**config.mk**
```make
export PLATFORM = ihp-sg13g2
export DESIGN_NAME = pipeline_ctrl
export DESIGN_NICKNAME = d
export VERILOG_FILES = /design/src/rtl/pipeline_ctrl.sv
export SDC_FILE = /design/constraint.sdc
export NUM_CORES = 1
export LEC_CHECK = 0
export BUFFER_PORTS_ARGS = -buffer_cell sg13g2_buf_2
export CAP_MARGIN = 5
export CORE_AREA = 22 22 111 106
export CTS_CLUSTER_SIZE = 5
export DETAILED_ROUTE_END_ITERATION = 7
export DIE_AREA = 0 0 133 128
export PLACE_DENSITY_LB_ADDON = 0.3
export SETUP_SLACK_MARGIN = 0.4
export SLEW_MARGIN = 20
export SYNTH_ARGS = -nofsm -noshare
export SYNTH_HDL_FRONTEND = slang
export SYNTH_SLANG_ARGS = --single-unit
```
**constraint.sdc**
```tcl
create_clock -name CLK -period 1.1 [get_ports CLK]
set_input_delay 0.22 -clock CLK [delete_from_list [all_inputs] [get_ports CLK]]
set_output_delay 0.22 -clock CLK [all_outputs]
set_load 0.03 [all_outputs]
```
**src/rtl/pipeline_ctrl.sv**
```systemverilog
// Pipeline latch controller: turns hazard stall/flush requests and memory handshake
// status into per-latch enable/flush strobes, with halt latching and perf counters.
module pipeline_ctrl (
    input  logic        CLK,
    input  logic        RST,
    input  logic        ihit,
    input  logic        dhit,
    input  logic        exmem_dren,
    input  logic        exmem_dwen,
    input  logic        lw_nop,
    input  logic        jmp_flush,
    input  logic        brch_flush,
    input  logic        wb_halt,
    output logic        pc_en,
    output logic        ifid_en,
    output logic        ifid_flush,
    output logic        idex_en,
    output logic        idex_flush,
    output logic        exmem_en,
    output logic        memwb_en,
    output logic        halt_out,
    output logic [15:0] stall_cycles,
    output logic [15:0] flush_count
);

    localparam int unsigned CNT_W = 16;
    localparam logic [CNT_W-1:0] CNT_MAX = {CNT_W{1'b1}};

    typedef enum logic [1:0] {
        RUN   = 2'd0,
        DWAIT = 2'd1,
        HALT  = 2'd2
    } state_t;

    state_t state, state_nx;
    logic   pend;
    logic   freeze;
    logic   redir;
    logic   flush_hit;

    assign freeze = (exmem_dren | exmem_dwen) & ~dhit;
    assign redir  = jmp_flush | brch_flush | pend;

    // State, deferred-flush flag and saturating counters
    always_ff @(posedge CLK or posedge RST) begin
        if (RST) begin
            state        <= RUN;
            pend         <= 1'b0;
            stall_cycles <= '0;
            flush_count  <= '0;
        end else begin
            state <= state_nx;
            if (state != HALT) begin
                if (freeze && (jmp_flush || brch_flush)) begin
                    pend <= 1'b1;
                end else if (flush_hit) begin
                    pend <= 1'b0;
                end
                if (!pc_en && stall_cycles != CNT_MAX) begin
                    stall_cycles <= stall_cycles + CNT_W'(1);
                end
                if (flush_hit && flush_count != CNT_MAX) begin
                    flush_count <= flush_count + CNT_W'(1);
                end
            end
        end
    end

    // Next state and prioritised latch strobes
    always_comb begin
        state_nx   = state;
        pc_en      = 1'b0;
        ifid_en    = 1'b0;
        ifid_flush = 1'b0;
        idex_en    = 1'b0;
        idex_flush = 1'b0;
        exmem_en   = 1'b0;
        memwb_en   = 1'b0;
        halt_out   = 1'b0;
        flush_hit  = 1'b0;

        if (state == HALT) begin
            halt_out = 1'b1;
        end else if (wb_halt) begin
            halt_out = 1'b1;
            state_nx = HALT;
        end else if (freeze) begin
            state_nx = DWAIT;
        end else begin
            state_nx = RUN;
            exmem_en = 1'b1;
            memwb_en = 1'b1;
            idex_en  = 1'b1;
            ifid_en  = 1'b1;
            if (redir) begin
                // A flush overrides the enable, so the fetch redirect proceeds even without ihit
                pc_en      = 1'b1;
                ifid_flush = 1'b1;
                idex_flush = 1'b1;
                flush_hit  = 1'b1;
            end else if (lw_nop) begin
                ifid_en    = 1'b0;
                idex_flush = 1'b1;
            end else if (!ihit) begin
                ifid_flush = 1'b1;
            end else begin
                pc_en = 1'b1;
            end
        end
    end

endmodule

```
**ihp-sg13g2_excerpts/config.mk**
```make
# From ihp-sg13g2/config.mk (excerpt)
# A value set with ?= is a default, which the design's own settings replace.
export DONT_USE_CELLS += \
sg13g2_lgcp_1 \
sg13g2_sighold \
sg13g2_slgcp_1 \
sg13g2_dfrbp_2
export MIN_ROUTING_LAYER    ?= Metal2
export MAX_ROUTING_LAYER    ?= Metal5
```
**ihp-sg13g2_excerpts/tech.lef**
```lef
# From ihp-sg13g2/lef/sg13g2_tech.lef (excerpt)
LAYER Metal1
  TYPE ROUTING ;
  DIRECTION HORIZONTAL ;
  PITCH 0.42 ;
  WIDTH 0.16 ;
END Metal1
LAYER Metal2
  TYPE ROUTING ;
  DIRECTION VERTICAL ;
  PITCH 0.48 ;
  WIDTH 0.20 ;
END Metal2
LAYER Metal3
  TYPE ROUTING ;
  DIRECTION HORIZONTAL ;
  PITCH 0.42 ;
  WIDTH 0.20 ;
END Metal3
LAYER Metal4
  TYPE ROUTING ;
  DIRECTION VERTICAL ;
  PITCH 0.48 ;
  WIDTH 0.20 ;
END Metal4
LAYER Metal5
  TYPE ROUTING ;
  DIRECTION HORIZONTAL ;
  PITCH 0.42 ;
  WIDTH 0.20 ;
END Metal5
# From ihp-sg13g2/lef/sg13g2_stdcell.lef (excerpt)
SITE CoreSite
  CLASS CORE ;
  SIZE 0.48 BY 3.78 ;
END CoreSite
```
**ihp-sg13g2_excerpts/setRC.tcl**
```tcl
# From ihp-sg13g2/setRC.tcl (excerpt)
# Resistance in kohm and capacitance in pF, per um of wire. Final timing uses extracted values instead.
set_layer_rc -layer Metal2 -resistance 2.53519E-03 -capacitance 1.69121E-04
set_layer_rc -layer Metal3 -resistance 1.54329E-03 -capacitance 1.82832E-04
set_layer_rc -layer Metal4 -resistance 6.31424E-04 -capacitance 1.66454E-04
set_layer_rc -layer Metal5 -resistance 6.84051E-04 -capacitance 8.57431E-05
set_wire_rc -signal -resistance 2.07259E-03 -capacitance 1.73072E-04
set_wire_rc -clock -resistance 2.48603E-03 -capacitance 1.44812E-04
```
**ihp-sg13g2_excerpts/cells.lib**
```liberty
/* Parts of the Liberty data used for synthesis and timing (excerpt, values as in the source). It
   holds, for a selection of cell families, the type with the most total area after synthesis of run
   1. Some cells of the worst setup path after synthesis of run 1 are included. Some of that path's
   arcs have their delay table, with only the index points near the path's slews and loads. Of an
   arc's conditions, only those that set its delay on the path are kept. Further tables are
   examples, with their first few index points only. Everything else is left out. */
/* ihp-sg13g2/lib/sg13g2_stdcell_typ_1p20V_25C.lib */
library (sg13g2_stdcell_typ_1p20V_25C) {
  delay_model : table_lookup;
  capacitive_load_unit (1,pf);
  leakage_power_unit : "1pW";
  time_unit : "1ns";
  voltage_unit : "1V";
  nom_temperature : 25;
  nom_voltage : 1.2;
  operating_conditions (sg13g2_stdcell_typ_1p20V_25C) {
    process : 1;
    temperature : 25;
    voltage : 1.2;
  }
  lu_table_template (TIMING_DELAY_7x7ds1) {
    variable_1 : input_net_transition;
    variable_2 : total_output_net_capacitance;
  }
  power_lut_template (passive_POWER_7x1ds1) {
    variable_1 : input_transition_time;
  }
  cell (sg13g2_a21oi_1) {
    area : 9.072;
    cell_leakage_power : 114.477;
    pin (Y) {
      direction : "output";
      function : "!((A1*A2)+B1)";
      max_capacitance : 0.3;
    }
    pin (A1) {
      direction : "input";
      capacitance : 0.00301392;
      rise_capacitance : 0.00298592;
      fall_capacitance : 0.00304192;
    }
    pin (A2) {
      direction : "input";
      capacitance : 0.00304949;
      rise_capacitance : 0.00309582;
      fall_capacitance : 0.00300316;
    }
    pin (B1) {
      direction : "input";
      capacitance : 0.00287829;
      rise_capacitance : 0.0029488;
      fall_capacitance : 0.00280779;
    }
  }
  cell (sg13g2_a221oi_1) {
    area : 14.5152;
    pin (Y) {
      direction : "output";
      function : "!((A1*A2)+(B1*B2)+C1)";
      max_capacitance : 0.3;
      timing () {
        related_pin : "B1";
        timing_sense : negative_unate;
        timing_type : combinational;
        when : "(A1 * !A2 * B2 * !C1)";
        cell_rise (TIMING_DELAY_7x7ds1) {
          index_1 ("0.0186, 0.0966");
          index_2 ("0.001, 0.0234");
          values ( \
            "0.0954356, 0.296232", \
            "0.122105, 0.32595" \
          );
        }
      }
    }
    pin (A1) {
      direction : "input";
      capacitance : 0.00296655;
      rise_capacitance : 0.00294125;
      fall_capacitance : 0.00299185;
    }
    pin (A2) {
      direction : "input";
      capacitance : 0.00300247;
      rise_capacitance : 0.00305076;
      fall_capacitance : 0.00295419;
    }
    pin (B1) {
      direction : "input";
      capacitance : 0.00292453;
      rise_capacitance : 0.00291621;
      fall_capacitance : 0.00293285;
    }
    pin (B2) {
      direction : "input";
      capacitance : 0.00302059;
      rise_capacitance : 0.00308525;
      fall_capacitance : 0.00295594;
    }
    pin (C1) {
      direction : "input";
      capacitance : 0.0028559;
      rise_capacitance : 0.00293337;
      fall_capacitance : 0.00277843;
    }
  }
  cell (sg13g2_dfrbpq_1) {
    area : 48.9888;
    cell_leakage_power : 510.516;
    pin (Q) {
      direction : "output";
      function : "IQ";
      max_capacitance : 0.3;
      timing () {
        related_pin : "CLK";
        timing_sense : non_unate;
        timing_type : rising_edge;
        cell_rise (TIMING_DELAY_7x7ds1) {
          index_1 ("0.0186, 0.0966");
          index_2 ("0.001, 0.0234");
          values ( \
            "0.156312, 0.221556", \
            "0.193883, 0.259702" \
          );
        }
      }
    }
    pin (CLK) {
      direction : "input";
      capacitance : 0.00276968;
      rise_capacitance : 0.00296935;
      fall_capacitance : 0.00253673;
      internal_power () {
        rise_power (passive_POWER_7x1ds1) {
          index_1 ("0.0186, 0.0966, 0.174");
          values ( \
            "0.0110468, 0.0106605, 0.0106869" \
          );
        }
      }
    }
    pin (D) {
      direction : "input";
      capacitance : 0.00141962;
      rise_capacitance : 0.00140953;
      fall_capacitance : 0.00142972;
    }
    pin (RESET_B) {
      direction : "input";
      capacitance : 0.00508666;
      rise_capacitance : 0.00509659;
      fall_capacitance : 0.00507838;
    }
    ff (IQ,IQN) {
      clear : "RESET_B'";
      clocked_on : "CLK";
      next_state : "D";
    }
  }
  cell (sg13g2_inv_4) {
    area : 10.8864;
    pin (Y) {
      direction : "output";
      function : "!(A)";
      max_capacitance : 1.2;
      timing () {
        related_pin : "A";
        timing_sense : negative_unate;
        timing_type : combinational;
        cell_fall (TIMING_DELAY_7x7ds1) {
          index_1 ("0.0186, 0.0966, 0.174");
          index_2 ("0.001, 0.0936, 0.156");
          values ( \
            "0.0162646, 0.0721143, 0.106943", \
            "0.0319803, 0.117677, 0.155566", \
            "0.0399339, 0.151627, 0.196367" \
          );
        }
      }
    }
    pin (A) {
      direction : "input";
      capacitance : 0.0112211;
      rise_capacitance : 0.0114223;
      fall_capacitance : 0.0110198;
    }
  }
  cell (sg13g2_mux2_1) {
    area : 18.144;
    cell_leakage_power : 246.339;
    pin (X) {
      direction : "output";
      function : "(!S*A0)+(S*A1)";
      max_capacitance : 0.3;
    }
    pin (A0) {
      direction : "input";
      capacitance : 0.00278055;
      rise_capacitance : 0.00282301;
      fall_capacitance : 0.00273808;
    }
    pin (A1) {
      direction : "input";
      capacitance : 0.00288461;
      rise_capacitance : 0.0029269;
      fall_capacitance : 0.00284232;
    }
    pin (S) {
      direction : "input";
      capacitance : 0.00505031;
      rise_capacitance : 0.00509659;
      fall_capacitance : 0.00500403;
    }
  }
  cell (sg13g2_nand2b_2) {
    area : 14.5152;
    pin (Y) {
      direction : "output";
      function : "!(!A_N*B)";
      max_capacitance : 0.6;
      timing () {
        related_pin : "A_N";
        timing_sense : positive_unate;
        timing_type : combinational;
        cell_rise (TIMING_DELAY_7x7ds1) {
          index_1 ("0.0186, 0.0966");
          index_2 ("0.001, 0.0468");
          values ( \
            "0.0679004, 0.13623", \
            "0.107314, 0.176272" \
          );
        }
      }
    }
    pin (A_N) {
      direction : "input";
      capacitance : 0.00219968;
      rise_capacitance : 0.00223209;
      fall_capacitance : 0.00216728;
    }
    pin (B) {
      direction : "input";
      capacitance : 0.00561566;
      rise_capacitance : 0.00570838;
      fall_capacitance : 0.00552294;
    }
  }
  cell (sg13g2_nand3_1) {
    area : 9.072;
    cell_leakage_power : 87.1848;
    pin (Y) {
      direction : "output";
      function : "!(A*B*C)";
      max_capacitance : 0.3;
    }
    pin (A) {
      direction : "input";
      capacitance : 0.00287977;
      rise_capacitance : 0.00291574;
      fall_capacitance : 0.0028438;
    }
    pin (B) {
      direction : "input";
      capacitance : 0.00300949;
      rise_capacitance : 0.00311491;
      fall_capacitance : 0.00290407;
    }
    pin (C) {
      direction : "input";
      capacitance : 0.00297917;
      rise_capacitance : 0.00310025;
      fall_capacitance : 0.00285809;
    }
  }
  cell (sg13g2_nor2b_2) {
    area : 12.7008;
    pin (Y) {
      direction : "output";
      function : "!(A+!B_N)";
      max_capacitance : 0.6;
      timing () {
        related_pin : "B_N";
        timing_sense : positive_unate;
        timing_type : combinational;
        cell_rise (TIMING_DELAY_7x7ds1) {
          index_1 ("0.0186, 0.0966, 0.174");
          index_2 ("0.001, 0.0468, 0.078");
          values ( \
            "0.0785573, 0.213982, 0.30378", \
            "0.116584, 0.252127, 0.34221", \
            "0.14183, 0.278166, 0.368214" \
          );
        }
      }
    }
    pin (A) {
      direction : "input";
      capacitance : 0.00567165;
      rise_capacitance : 0.00582798;
      fall_capacitance : 0.00551533;
    }
    pin (B_N) {
      direction : "input";
      capacitance : 0.00268047;
      rise_capacitance : 0.00272502;
      fall_capacitance : 0.00263592;
    }
  }
  cell (sg13g2_or2_2) {
    area : 10.8864;
    pin (X) {
      direction : "output";
      function : "(A+B)";
      max_capacitance : 0.6;
      timing () {
        related_pin : "B";
        timing_sense : positive_unate;
        timing_type : combinational;
        cell_rise (TIMING_DELAY_7x7ds1) {
          index_1 ("0.0186, 0.0966");
          index_2 ("0.001, 0.0468, 0.078");
          values ( \
            "0.0626715, 0.1338, 0.177295", \
            "0.102294, 0.174421, 0.217997" \
          );
        }
      }
    }
    pin (A) {
      direction : "input";
      capacitance : 0.00245609;
      rise_capacitance : 0.00244437;
      fall_capacitance : 0.00246782;
    }
    pin (B) {
      direction : "input";
      capacitance : 0.00228363;
      rise_capacitance : 0.00233603;
      fall_capacitance : 0.00223122;
    }
  }
  cell (sg13g2_xnor2_1) {
    area : 14.5152;
    cell_leakage_power : 194.767;
    pin (Y) {
      direction : "output";
      function : "!(A^B)";
      max_capacitance : 0.3;
      timing () {
        related_pin : "B";
        timing_sense : positive_unate;
        timing_type : combinational;
        when : "A";
        cell_fall (TIMING_DELAY_7x7ds1) {
          index_1 ("0.0186, 0.0966, 0.174");
          index_2 ("0.001, 0.0234");
          values ( \
            "0.0719399, 0.16319", \
            "0.103958, 0.197621", \
            "0.124748, 0.219568" \
          );
        }
      }
    }
    pin (A) {
      direction : "input";
      capacitance : 0.00562179;
      rise_capacitance : 0.00565498;
      fall_capacitance : 0.0055886;
    }
    pin (B) {
      direction : "input";
      capacitance : 0.00508831;
      rise_capacitance : 0.00510961;
      fall_capacitance : 0.00506701;
    }
  }
}
```
### Cells and area after synthesis of run 1, for the excerpt's cell types

Instances and area:

| library cell | count | total area (µm²) |
|---|---|---|
| dfrbpq_1 | 35 | 1714.6 |
| xnor2_1 | 15 | 217.7 |
| nand3_1 | 14 | 127.0 |
| mux2_1 | 6 | 108.9 |
| a21oi_1 | 10 | 90.7 |
| a221oi_1 | 1 | 14.5 |
| nand2b_2 | 1 | 14.5 |
| nor2b_2 | 1 | 12.7 |
| inv_4 | 1 | 10.9 |
| or2_2 | 1 | 10.9 |
| other types (20) | 90 | 800.1 |
| total | 175 | 3122.5 |

### Worst setup path after synthesis of run 1, arc by arc

No wires, ideal clock.

| launch | value |
|---|---|
| kind | register to register |
| clock arrival at the launching flip-flop | 0.0000 ns |

Arcs:

| library cell | arc | transitions | slew at the input (ns) | fanout | load capacitance (pF) | arc delay (ns) |
|---|---|---|---|---|---|---|
| dfrbpq_1 | CLK->Q | rise->rise | 0.0000 | 1 | 0.0027 | 0.1524 |
| nor2b_2 | B_N->Y | rise->rise | 0.0238 | 5 | 0.0136 | 0.1183 |
| or2_2 | B->X | rise->rise | 0.0744 | 4 | 0.0383 | 0.1496 |
| nand2b_2 | A_N->Y | rise->rise | 0.0890 | 3 | 0.0173 | 0.1280 |
| inv_4 | A->Y | rise->fall | 0.0544 | 11 | 0.0560 | 0.0648 |
| a221oi_1 | B1->Y | fall->rise | 0.0538 | 3 | 0.0089 | 0.1788 |
| buf_2 | A->X | rise->rise | 0.1812 | 10 | 0.0326 | 0.1696 |
| nand3_1 | C->Y | rise->fall | 0.0800 | 1 | 0.0051 | 0.1028 |
| xnor2_1 | B->Y | fall->fall | 0.0951 | 1 | 0.0014 | 0.1051 |

| end of the path | value |
|---|---|
| arrival time | 1.1695 ns |
| data required time | 0.9732 ns |
| slack | -0.1963 ns |

==> results of run 1 <==
[cells by family after synthesis]
| group | synth area share |
|---|---|
| AO/OA/AOI/OAI | 0.0546 |
| flip-flops | 0.549 |
| XOR/XNOR | 0.0837 |
| buffers and inverters | 0.0389 |
| multiplexers | 0.0349 |
| AND/OR/NAND/NOR | 0.239 |
[worst max-delay path, delay by kind of cell (launching register included)]
kind            cells  cell delay, ns
compound gates      1            0.20
xor+xnor            1            0.13
buf+inv             3            0.30
flops               1            0.18
simple gates        4            0.43
[worst paths after layout]
check	end	slack (ns)	start	cells after the start
max	stall_cycles[6]	-0.26	state[1]	9
min	state[1]	0.17	wb_halt	2
max reg2reg	stall_cycles[6]	-0.26	state[1]	9
min reg2reg	flush_count[12]	0.30	flush_count[12]	1
max in group asynchronous	flush_count[7]	0.60	RST	3
min in group asynchronous	state[1]	0.21	RST	2
[metrics by stage]
| step | utilization | hold WS, ns | worst slack [ns] |
|---|---|---|---|
| floorplan | - | 0.294 | -0.195 |
| global placement | 0.538 | 0.283 | -0.108 |
| detailed placement | 0.538 | 0.281 | -0.119 |
| CTS | 0.740 | 0.165 | -0.217 |
| global route | 0.821 | 0.157 | -0.321 |
| finish | 0.821 | 0.169 | -0.258 |
[per-layer routing]
metal   routed length [um]  track usage  vias up
Metal1                   -            -      911
Metal2                5430        0.180      865
Metal3                3230       0.0870       56
Metal4                 378            0        0
Metal5                   0            0        -
[cell usage after synthesis, types with 2 or more instances]
cell type        number
sg13g2_buf_2          2
sg13g2_dfrbpq_1      35
sg13g2_buf_1          3
sg13g2_and3_1         3
sg13g2_nand2_1       17
sg13g2_and4_1         2
sg13g2_mux2_1         6
sg13g2_xnor2_1       15
sg13g2_nor3_1         2
sg13g2_nand3_1       14
sg13g2_o21ai_1        6
sg13g2_a21oi_1       10
sg13g2_inv_1         13
sg13g2_or2_1          3
sg13g2_xor2_1         3
sg13g2_and2_1         6
sg13g2_nand2b_1       2
sg13g2_nand4_1       11
sg13g2_nor2_1        11
[what timing repair did]
action | 4_1_cts | 5_1_grt
setup buffers | 16 | 17
hold buffers | 0 | 0
endpoints found under the setup margin | 73 | 74
gates resized for setup | 157 | 51
pin swaps | 18 | 14
cloned | 0 | 0
[layout make-up]
type	count	share of cell area
Timing Repair Buffer	133	0.437
Sequential cell	35	0.292
Multi-Input combinational cell	121	0.228
Inverter	14	0.0144
Clock inverter	5	0.00449
Clock buffer	11	0.0240
[power by group through the flow]
stage / sequential [mW] / combinational (mW) / clock (mW)
after floorplan: 1.96 / 0.0750 / 0
after global placement: 1.85 / 0.342 / 0
after detailed placement: 1.85 / 0.341 / 0
after CTS: 1.85 / 0.636 / 0.662
after global routing: 1.87 / 0.857 / 0.738
final: 1.87 / 0.823 / 0.656
[state kept, by name (all words and copies together) (netlist names)]
| signal | cells |
|---|---|
| flush_count | 16 |
| stall_cycles | 16 |
| state | 2 |
| pend | 1 |
==> impl_metrics.yaml, run 1 <==
cts:
  clock-root-buffer: "sg13g2_buf_4"
  clkSinkCount: 35
  clk-insertion-delay-late_ns: 0.23
  cts-htree-levels: 3
  cts_buffers: 9
  cts.path.max_buffers: 2
  clock_edge_transition_at_the_registers_on_the_reported_setup_and_hold_paths_ns: 0.04
  tritoncts_clock_tree: "done"
layout:
  finalNonFillerCells: 319
  multiInputGateArea_mm2: 0.00138
  diodes: 0
  layout-drive-gt1-share: 0.508
  area.growth.synth_to_final_pct: 94.1
  area.sequential_mm2: 0.00177
  final_common_cell: "sg13g2_buf_8"
  layout.cell_area.non_filler_mm2: 0.00606
  num-nets-final: 324
  final.fill_count: 247
  most-common-layout-cells: "49 x sg13g2_buf_8, 42 x sg13g2_buf_1, 30 x sg13g2_dfrbpq_2"
critical_path:
  timing.critical_path.cells: "nor2b_2 -> or2_2 -> nand2b_2 -> inv_4 -> buf_8 -> a221oi_1 -> buf_4 -> nand4_1 -> xnor2_1"
  required_ns: 1.21
  critical_path_peak_fanout: 8
  timing.critical_path.from_type: "register"
  slowest_delay_ns: 0.20
  cp_slowest_cell: "sg13g2_a221oi_1"
  setup.worst_path.class: "register to register"
  critPathArrivalTime_ns: 1.47
  worst_setup_path_end_kind: "register"
routing:
  detail_route.first_pass.iterations: 4
  route.vias.total: 1832
  detail-route-antenna-nets: 0
  drc_errors: 0
  dr.first_iter.drc_count: 126
  postRouteWirelength_mm: 9.04
  drt-wirelength-per-cell_um: 28.3
  routed_via_density: 5.74
placed_design:
  place_hpwl_mm: 5.03
  dpl.cell_count: 270
  placedInstanceArea_mm2: 0.00398
  gp_congestion: 0.493
  placement.io_buffers: 49
global_routing:
  grt_max_degree: 9
  overflow: 0
  via_count_of_the_first_global_routing_pass: 1710
  antenna_found_initial: 0
  groute.usage.overall: 0.0635
  wire_length_of_the_first_global_routing_pass_mm: 11.5
status:
  failing_checks: "negative setup slack"
  status: "finished, violations left"
synthesis:
  ys_seq_elements: 35
  post-synth-top-area-cell: "sg13g2_dfrbpq_1"
  netlist_top_cells_area: "sg13g2_dfrbpq_1 55%, sg13g2_xnor2_1 7.0%, sg13g2_nand3_1 4.1%"
  yosys.cell_types.count: 30
  syn-instance-count: 175
  netlist.area_leader.share: 0.549
  mappedNetlistArea_mm2: 0.00312
  sequential_area_share_after_synthesis: 0.549
  yosysWarnings: 1
  mappedNetlistNets: 185
  dominant_synthesized_flop_cell: "sg13g2_dfrbpq_1"
  avgSynthCellArea_um2: 17.8
timing:
  worst_slew_pin_slew_ns: 0.308
  maxClockFrequency_mhz: 737
  finalHoldViolations: 0
  max_slew_margin: 0.877
  setup_viol: 40
  finalMaxSlewViolations: 0
  fin_worst_skew_ns: 0.00529
  drv_fanout: 0
  timing.setup.tns_ns: -7.23
  rsz0062_at_grt: "yes"
  period_utilisation_layout: 1.23
  layout_setup_ws_ns: -0.258
  min_period_ns: 1.36
pwr:
  switching_share_of_total_power: 0.202
  leakage_nw: 175
  share_seq_of_total_power: 0.558
  power_frac_comb: 0.246
  power.density_mw_per_mm2: 553
  netSwitchingPower_mw: 0.676
  ir_drop_uv: 8750
  p_total_mw: 3.35
  power_report.internal_total_mw: 2.67
  p_clk_frac: 0.196
floorplanning:
  start_util: 0.423
  die-area_mm2: 0.0170
  floorplan.die.height_um: 128
  io-pin-count: 50
  std_cell_rows: 22
  tapCellCount: 0
  die-width_um: 133
  core_area_mm2: 0.00738
flow_run:
  cap_viol_max_count: 0
worst_hold_path:
  worst_hold_path_type: "primary input to register"
Note: power is estimated with default switching activity, not from simulation.
==> run 2, diff against run 1 <==
--- a/config.mk
+++ b/config.mk
@@ -11,6 +11,7 @@
 export CTS_CLUSTER_SIZE = 5
 export DETAILED_ROUTE_END_ITERATION = 7
 export DIE_AREA = 0 0 133 128
+export GPL_TIMING_DRIVEN = 0
 export PLACE_DENSITY_LB_ADDON = 0.3
 export SETUP_SLACK_MARGIN = 0.4
 export SLEW_MARGIN = 20
==> impl_metrics.yaml, run 2 (synthesis gave the netlist of run 1 again) <==
global_routing:
  wire_length_of_the_first_global_routing_pass_mm: 10.5
  groute.usage.overall: 0.0575
  via_count_of_the_first_global_routing_pass: 1543
  antenna_found_initial: 0
  overflow: 0
  grt_max_degree: 9
pwr:
  power_report.internal_total_mw: 2.37
  power_frac_comb: 0.129
  share_seq_of_total_power: 0.651
  p_clk_frac: 0.219
  power.density_mw_per_mm2: 603
  leakage_nw: 209
  netSwitchingPower_mw: 0.572
  p_total_mw: 2.95
  switching_share_of_total_power: 0.194
  ir_drop_uv: 5430
layout:
  layout-drive-gt1-share: 0.466
  final_common_cell: "sg13g2_buf_8"
  final.fill_count: 348
  diodes: 0
  num-nets-final: 282
  most-common-layout-cells: "39 x sg13g2_buf_8, 30 x sg13g2_dfrbpq_2, 25 x sg13g2_buf_1"
  finalNonFillerCells: 277
  area.growth.synth_to_final_pct: 56.5
  area.sequential_mm2: 0.00177
  reg.largest.list: "flush_count: 16 flops, stall_cycles: 16 flops, state: 2 flops"
  layout.cell_area.non_filler_mm2: 0.00489
  multiInputGateArea_mm2: 0.00136
routing:
  routed_via_density: 5.62
  routedLengthmetal2_mm: 4.29
  route.vias.total: 1558
  detail_route.first_pass.iterations: 4
  detailroute.wirelength.metal3_mm: 2.62
  detail-route-antenna-nets: 0
  dr.first_iter.drc_count: 64
  drt-wirelength-per-cell_um: 25.6
  drc_errors: 0
  postRouteWirelength_mm: 7.10
  detailroute.wirelength.metal4_um: 190
placed_design:
  placement.io_buffers: 49
  gp_congestion: 0.491
  dpl.cell_count: 232
  placedInstanceArea_mm2: 0.00369
  place_hpwl_mm: 4.61
  detailedPlace.worstSlack_ns: -0.609
cts:
  clk-insertion-delay-late_ns: 0.22
  tritoncts_clock_tree: "done"
  cts-htree-levels: 3
  hold_buffer_count_at_cts: 0
  clock-root-buffer: "sg13g2_buf_4"
  cts.path.max_buffers: 2
  cts_buffers: 9
  clkSinkCount: 35
  clock_edge_transition_at_the_registers_on_the_reported_setup_and_hold_paths_ns: 0.04
critical_path:
  setup.worst_path.class: "register to output port"
  timing.critical_path.from_type: "register"
  critical_path_peak_fanout: 2
  worst_setup_path_end_kind: "output port"
  critPathArrivalTime_ns: 1.12
  required_ns: 0.88
flow_run:
  cap_viol_max_count: 0
timing:
  finalHoldViolations: 0
  max_slew_margin: 0.903
  drv_fanout: 0
  finalMaxSlewViolations: 0
  min_period_ns: 1.34
  fin_worst_skew_ns: 0.00591
  worst_slew_pin_slew_ns: 0.242
  maxClockFrequency_mhz: 749
  period_utilisation_layout: 1.21
  rsz0062_at_grt: "yes"
  layout_setup_ws_ns: -0.236
  fin_worst_hold_slack_ns: 0.175
  setup_viol: 39
floorplanning:
  floorplan.die.height_um: 128
  core_area_mm2: 0.00738
  die-area_mm2: 0.0170
  die-width_um: 133
  io-pin-count: 50
  tapCellCount: 0
  start_util: 0.423
  std_cell_rows: 22
status:
  failing_checks: "negative setup slack"
  status: "finished, violations left"
worst_hold_path:
  worst_hold_path_type: "primary input to register"
-- run 2: cell count changes in the layout (fill, tap and decap cells not counted), moves of 3 or more --
cell and change:
sg13g2_nor2_2 -3, sg13g2_buf_8 -10, sg13g2_buf_4 +7, sg13g2_nor2_1 +3, sg13g2_buf_2 -3, sg13g2_nand2_2 -4
sg13g2_nand2_1 +4, sg13g2_buf_1 -17, sg13g2_buf_16 -19
-- run 2: critical path, cell delays in order (launching register included) --
cell             delay [ns]
sg13g2_dfrbpq_1        0.17
sg13g2_nor2b_2         0.08
sg13g2_or2_2           0.13
sg13g2_nand2b_2        0.12
sg13g2_buf_1           0.10
sg13g2_a21oi_2         0.07
sg13g2_and2_1          0.10
sg13g2_buf_4           0.11
-- run 2: worst paths after layout --
check / startpoint / endpoint / slack (ns) / cells past startpoint
max: state[1] / ifid_flush / -0.24 / 7
min: wb_halt / state[1] / 0.18 / 2
max reg2reg: state[1] / stall_cycles[8] / -0.23 / 10
min reg2reg: flush_count[12] / flush_count[12] / 0.30 / 1
max in group asynchronous: RST / stall_cycles[2] / 0.44 / 5
min in group asynchronous: RST / flush_count[9] / 0.33 / 3
-- run 2: what timing repair did --
item / in CTS / in global routing
pin swaps: 17 / 13
setup buffers: 17 / 12
endpoints found under the setup margin: 84 / 84
hold endpoints to repair: 0 / 0
gates cloned: 0 / 0
resized for setup: 110 / 21
-- run 2: per-layer routing --
metal,share of wire,vias up,track usage
Metal5,0,-,0
Metal3,0.37,28,0.0754
Metal2,0.60,708,0.166
Metal4,0.027,0,0.00198
Metal1,-,822,-
-- run 2: stage by stage --
step / setup TNS (ns) / util
after floorplan: -2.82 / -
after global placement: -5.83 / 0.492
after detailed placement: -9.78 / 0.500
after CTS: -5.74 / 0.629
after global routing: -8.95 / 0.662
final: -6.13 / 0.662
-- run 2: final cells by class --
cell class | count | area share
sequential | 35 | 0.362
timing repair buffer | 86 | 0.295
multi-input combinational | 121 | 0.278
clock buffer | 11 | 0.0297
inverter | 14 | 0.0178
buffer | 5 | 0.0119
clock inverter | 5 | 0.00557
-- run 2: power groups by stage --
stage                     combinational (mW)  clock, mW  sequential (mW)
final                                  0.381      0.647             1.92
after global routing                   0.403      0.719             1.93
after CTS                              0.374      0.670             1.91
after detailed placement               0.257          0             1.90
after global placement                 0.248          0             1.90
after floorplan                       0.0750          0             1.96
==> run 3, diff against run 2 <==
--- a/config.mk
+++ b/config.mk
@@ -12,6 +12,7 @@
 export DETAILED_ROUTE_END_ITERATION = 7
 export DIE_AREA = 0 0 133 128
 export GPL_TIMING_DRIVEN = 0
+export MAX_ROUTING_LAYER = Metal4
 export PLACE_DENSITY_LB_ADDON = 0.3
 export SETUP_SLACK_MARGIN = 0.4
 export SLEW_MARGIN = 20
==> impl_metrics.yaml, run 3 (synthesis gave the netlist of run 1 again) <==
layout:
  most-common-layout-cells: "39 x sg13g2_buf_8, 30 x sg13g2_dfrbpq_2, 25 x sg13g2_buf_1"
  postLayoutCoreUtil: 0.662
  area.sequential_mm2: 0.00177
  final.fill_count: 347
  multiInputGateArea_mm2: 0.00136
  reg.largest.list: "flush_count: 16 flops, stall_cycles: 16 flops, state: 2 flops"
  layout-drive-gt1-share: 0.466
  final_common_cell: "sg13g2_buf_8"
  area.growth.synth_to_final_pct: 56.5
  num-nets-final: 282
  diodes: 0
timing:
  layout_setup_ws_ns: -0.235
  worst_slew_pin_slew_ns: 0.244
  finalHoldViolations: 0
  finalMaxSlewViolations: 0
  period_utilisation_layout: 1.21
  fin_worst_skew_ns: 0.00602
  maxClockFrequency_mhz: 749
  fin_worst_hold_slack_ns: 0.173
  min_period_ns: 1.34
  rsz0062_at_grt: "yes"
  drv_fanout: 0
  max_slew_margin: 0.903
  setup_viol: 39
routing:
  drc_errors: 0
  route.vias.total: 1548
  detail-route-antenna-nets: 0
  dr.first_iter.drc_count: 66
  routed_via_density: 5.59
  postRouteWirelength_mm: 7.10
  drt-wirelength-per-cell_um: 25.6
  detail_route.first_pass.iterations: 4
placed_design:
  place_hpwl_mm: 4.61
  placement.io_buffers: 49
  gp_congestion: 0.608
cts:
  cts.path.max_buffers: 2
  cts_buffers: 9
  cts-htree-levels: 3
  clkSinkCount: 35
  tritoncts_clock_tree: "done"
  clock-root-buffer: "sg13g2_buf_4"
  clk-insertion-delay-late_ns: 0.22
  clock_edge_transition_at_the_registers_on_the_reported_setup_and_hold_paths_ns: 0.05
status:
  failing_checks: "negative setup slack"
  status: "finished, violations left"
floorplanning:
  die-width_um: 133
  std_cell_rows: 22
  floorplan.die.height_um: 128
  die-area_mm2: 0.0170
  io-pin-count: 50
  start_util: 0.423
  tapCellCount: 0
  core_area_mm2: 0.00738
global_routing:
  wire_length_of_the_first_global_routing_pass_mm: 10.5
  grt_max_degree: 9
  via_count_of_the_first_global_routing_pass: 1555
  overflow: 0
  groute.usage.overall: 0.0807
  antenna_found_initial: 0
pwr:
  power_frac_comb: 0.129
  power_report.internal_total_mw: 2.37
  switching_share_of_total_power: 0.194
  netSwitchingPower_mw: 0.571
  leakage_nw: 209
  power.density_mw_per_mm2: 603
  p_clk_frac: 0.220
  share_seq_of_total_power: 0.651
  ir_drop_uv: 5410
critical_path:
  timing.critical_path.from_type: "register"
  timing.reg2reg.setup_slack_ns: -0.23
  required_ns: 0.88
  worst_setup_path_end_kind: "output port"
  critPathArrivalTime_ns: 1.12
  setup.worst_path.class: "register to output port"
  critical_path_peak_fanout: 2
flow_run:
  cap_viol_max_count: 0
worst_hold_path:
  worst_hold_path_type: "primary input to register"
-- run 3: cell counts in the layout (fill, tap and decap cells not counted) --
No cell type changed its count.
-- run 3: area by class of cell --
| class | count | share of cell area |
|---|---|---|
| buffer | 5 | 0.0119 |
| clock buffer | 11 | 0.0297 |
| clock inverter | 5 | 0.00557 |
| inverter | 14 | 0.0178 |
| multi-input combinational | 121 | 0.278 |
| sequential | 35 | 0.362 |
| timing repair buffer | 86 | 0.295 |
-- run 3: worst max-delay path, stage by stage (launching register included) --
cell	delay, ns
sg13g2_dfrbpq_1	0.17
sg13g2_nor2b_2	0.08
sg13g2_or2_2	0.13
sg13g2_nand2b_2	0.12
sg13g2_buf_1	0.10
sg13g2_a21oi_2	0.07
sg13g2_and2_1	0.10
sg13g2_buf_4	0.11
-- run 3: path summary, 6_finish.rpt --
| path | depth (start not counted) | to | start |
|---|---|---|---|
| min in group asynchronous | 3 | flush_count[9] | RST |
| hold / removal | 2 | state[1] | wb_halt |
| hold reg to reg | 1 | flush_count[12] | flush_count[12] |
| max in group asynchronous | 5 | stall_cycles[2] | RST |
| setup / recovery | 7 | ifid_flush | state[1] |
| setup reg to reg | 10 | stall_cycles[8] | state[1] |
-- run 3: stage by stage --
step | instance area, um2 | setup WS, ns | power, mW | setup TNS, ns | cells
2_1_floorplan | 3190 | -0.195 | 2.04 | -2.82 | 175
3_3_place_gp | 3640 | -0.409 | 2.14 | -5.83 | 224
3_5_place_dp | 3690 | -0.609 | 2.15 | -9.78 | 232
4_1_cts | 4650 | -0.232 | 2.96 | -5.74 | 265
5_1_grt | 4890 | -0.310 | 3.05 | -8.99 | 277
6_report | 4890 | -0.235 | 2.95 | -6.07 | 277
-- run 3: metal layers --
layer	wire length [um]	global-route usage	share of wire	up-vias
Metal1	-	-	-	821
Metal2	4300	0.167	0.61	699
Metal3	2630	0.0751	0.37	28
Metal4	160	0.00198	0.023	0
Metal5	0	-	0	-
-- run 3: power by group through the flow --
stage	sequential, mW	clock [mW]	combinational, mW
floorplan	1.96	0	0.0750
global placement	1.90	0	0.248
detailed placement	1.90	0	0.257
CTS	1.91	0.670	0.374
global route	1.93	0.721	0.403
finish	1.92	0.648	0.379
-- run 3: what timing repair did --
| action | CTS | global route |
|---|---|---|
| setup endpoints to repair | 84 | 83 |
| endpoints found under the hold margin | 0 | 0 |
| hold buffers | 0 | 0 |
| gates resized for setup | 110 | 21 |
| pin swaps | 17 | 13 |
| cloned | 0 | 0 |
| setup buffers | 17 | 12 |
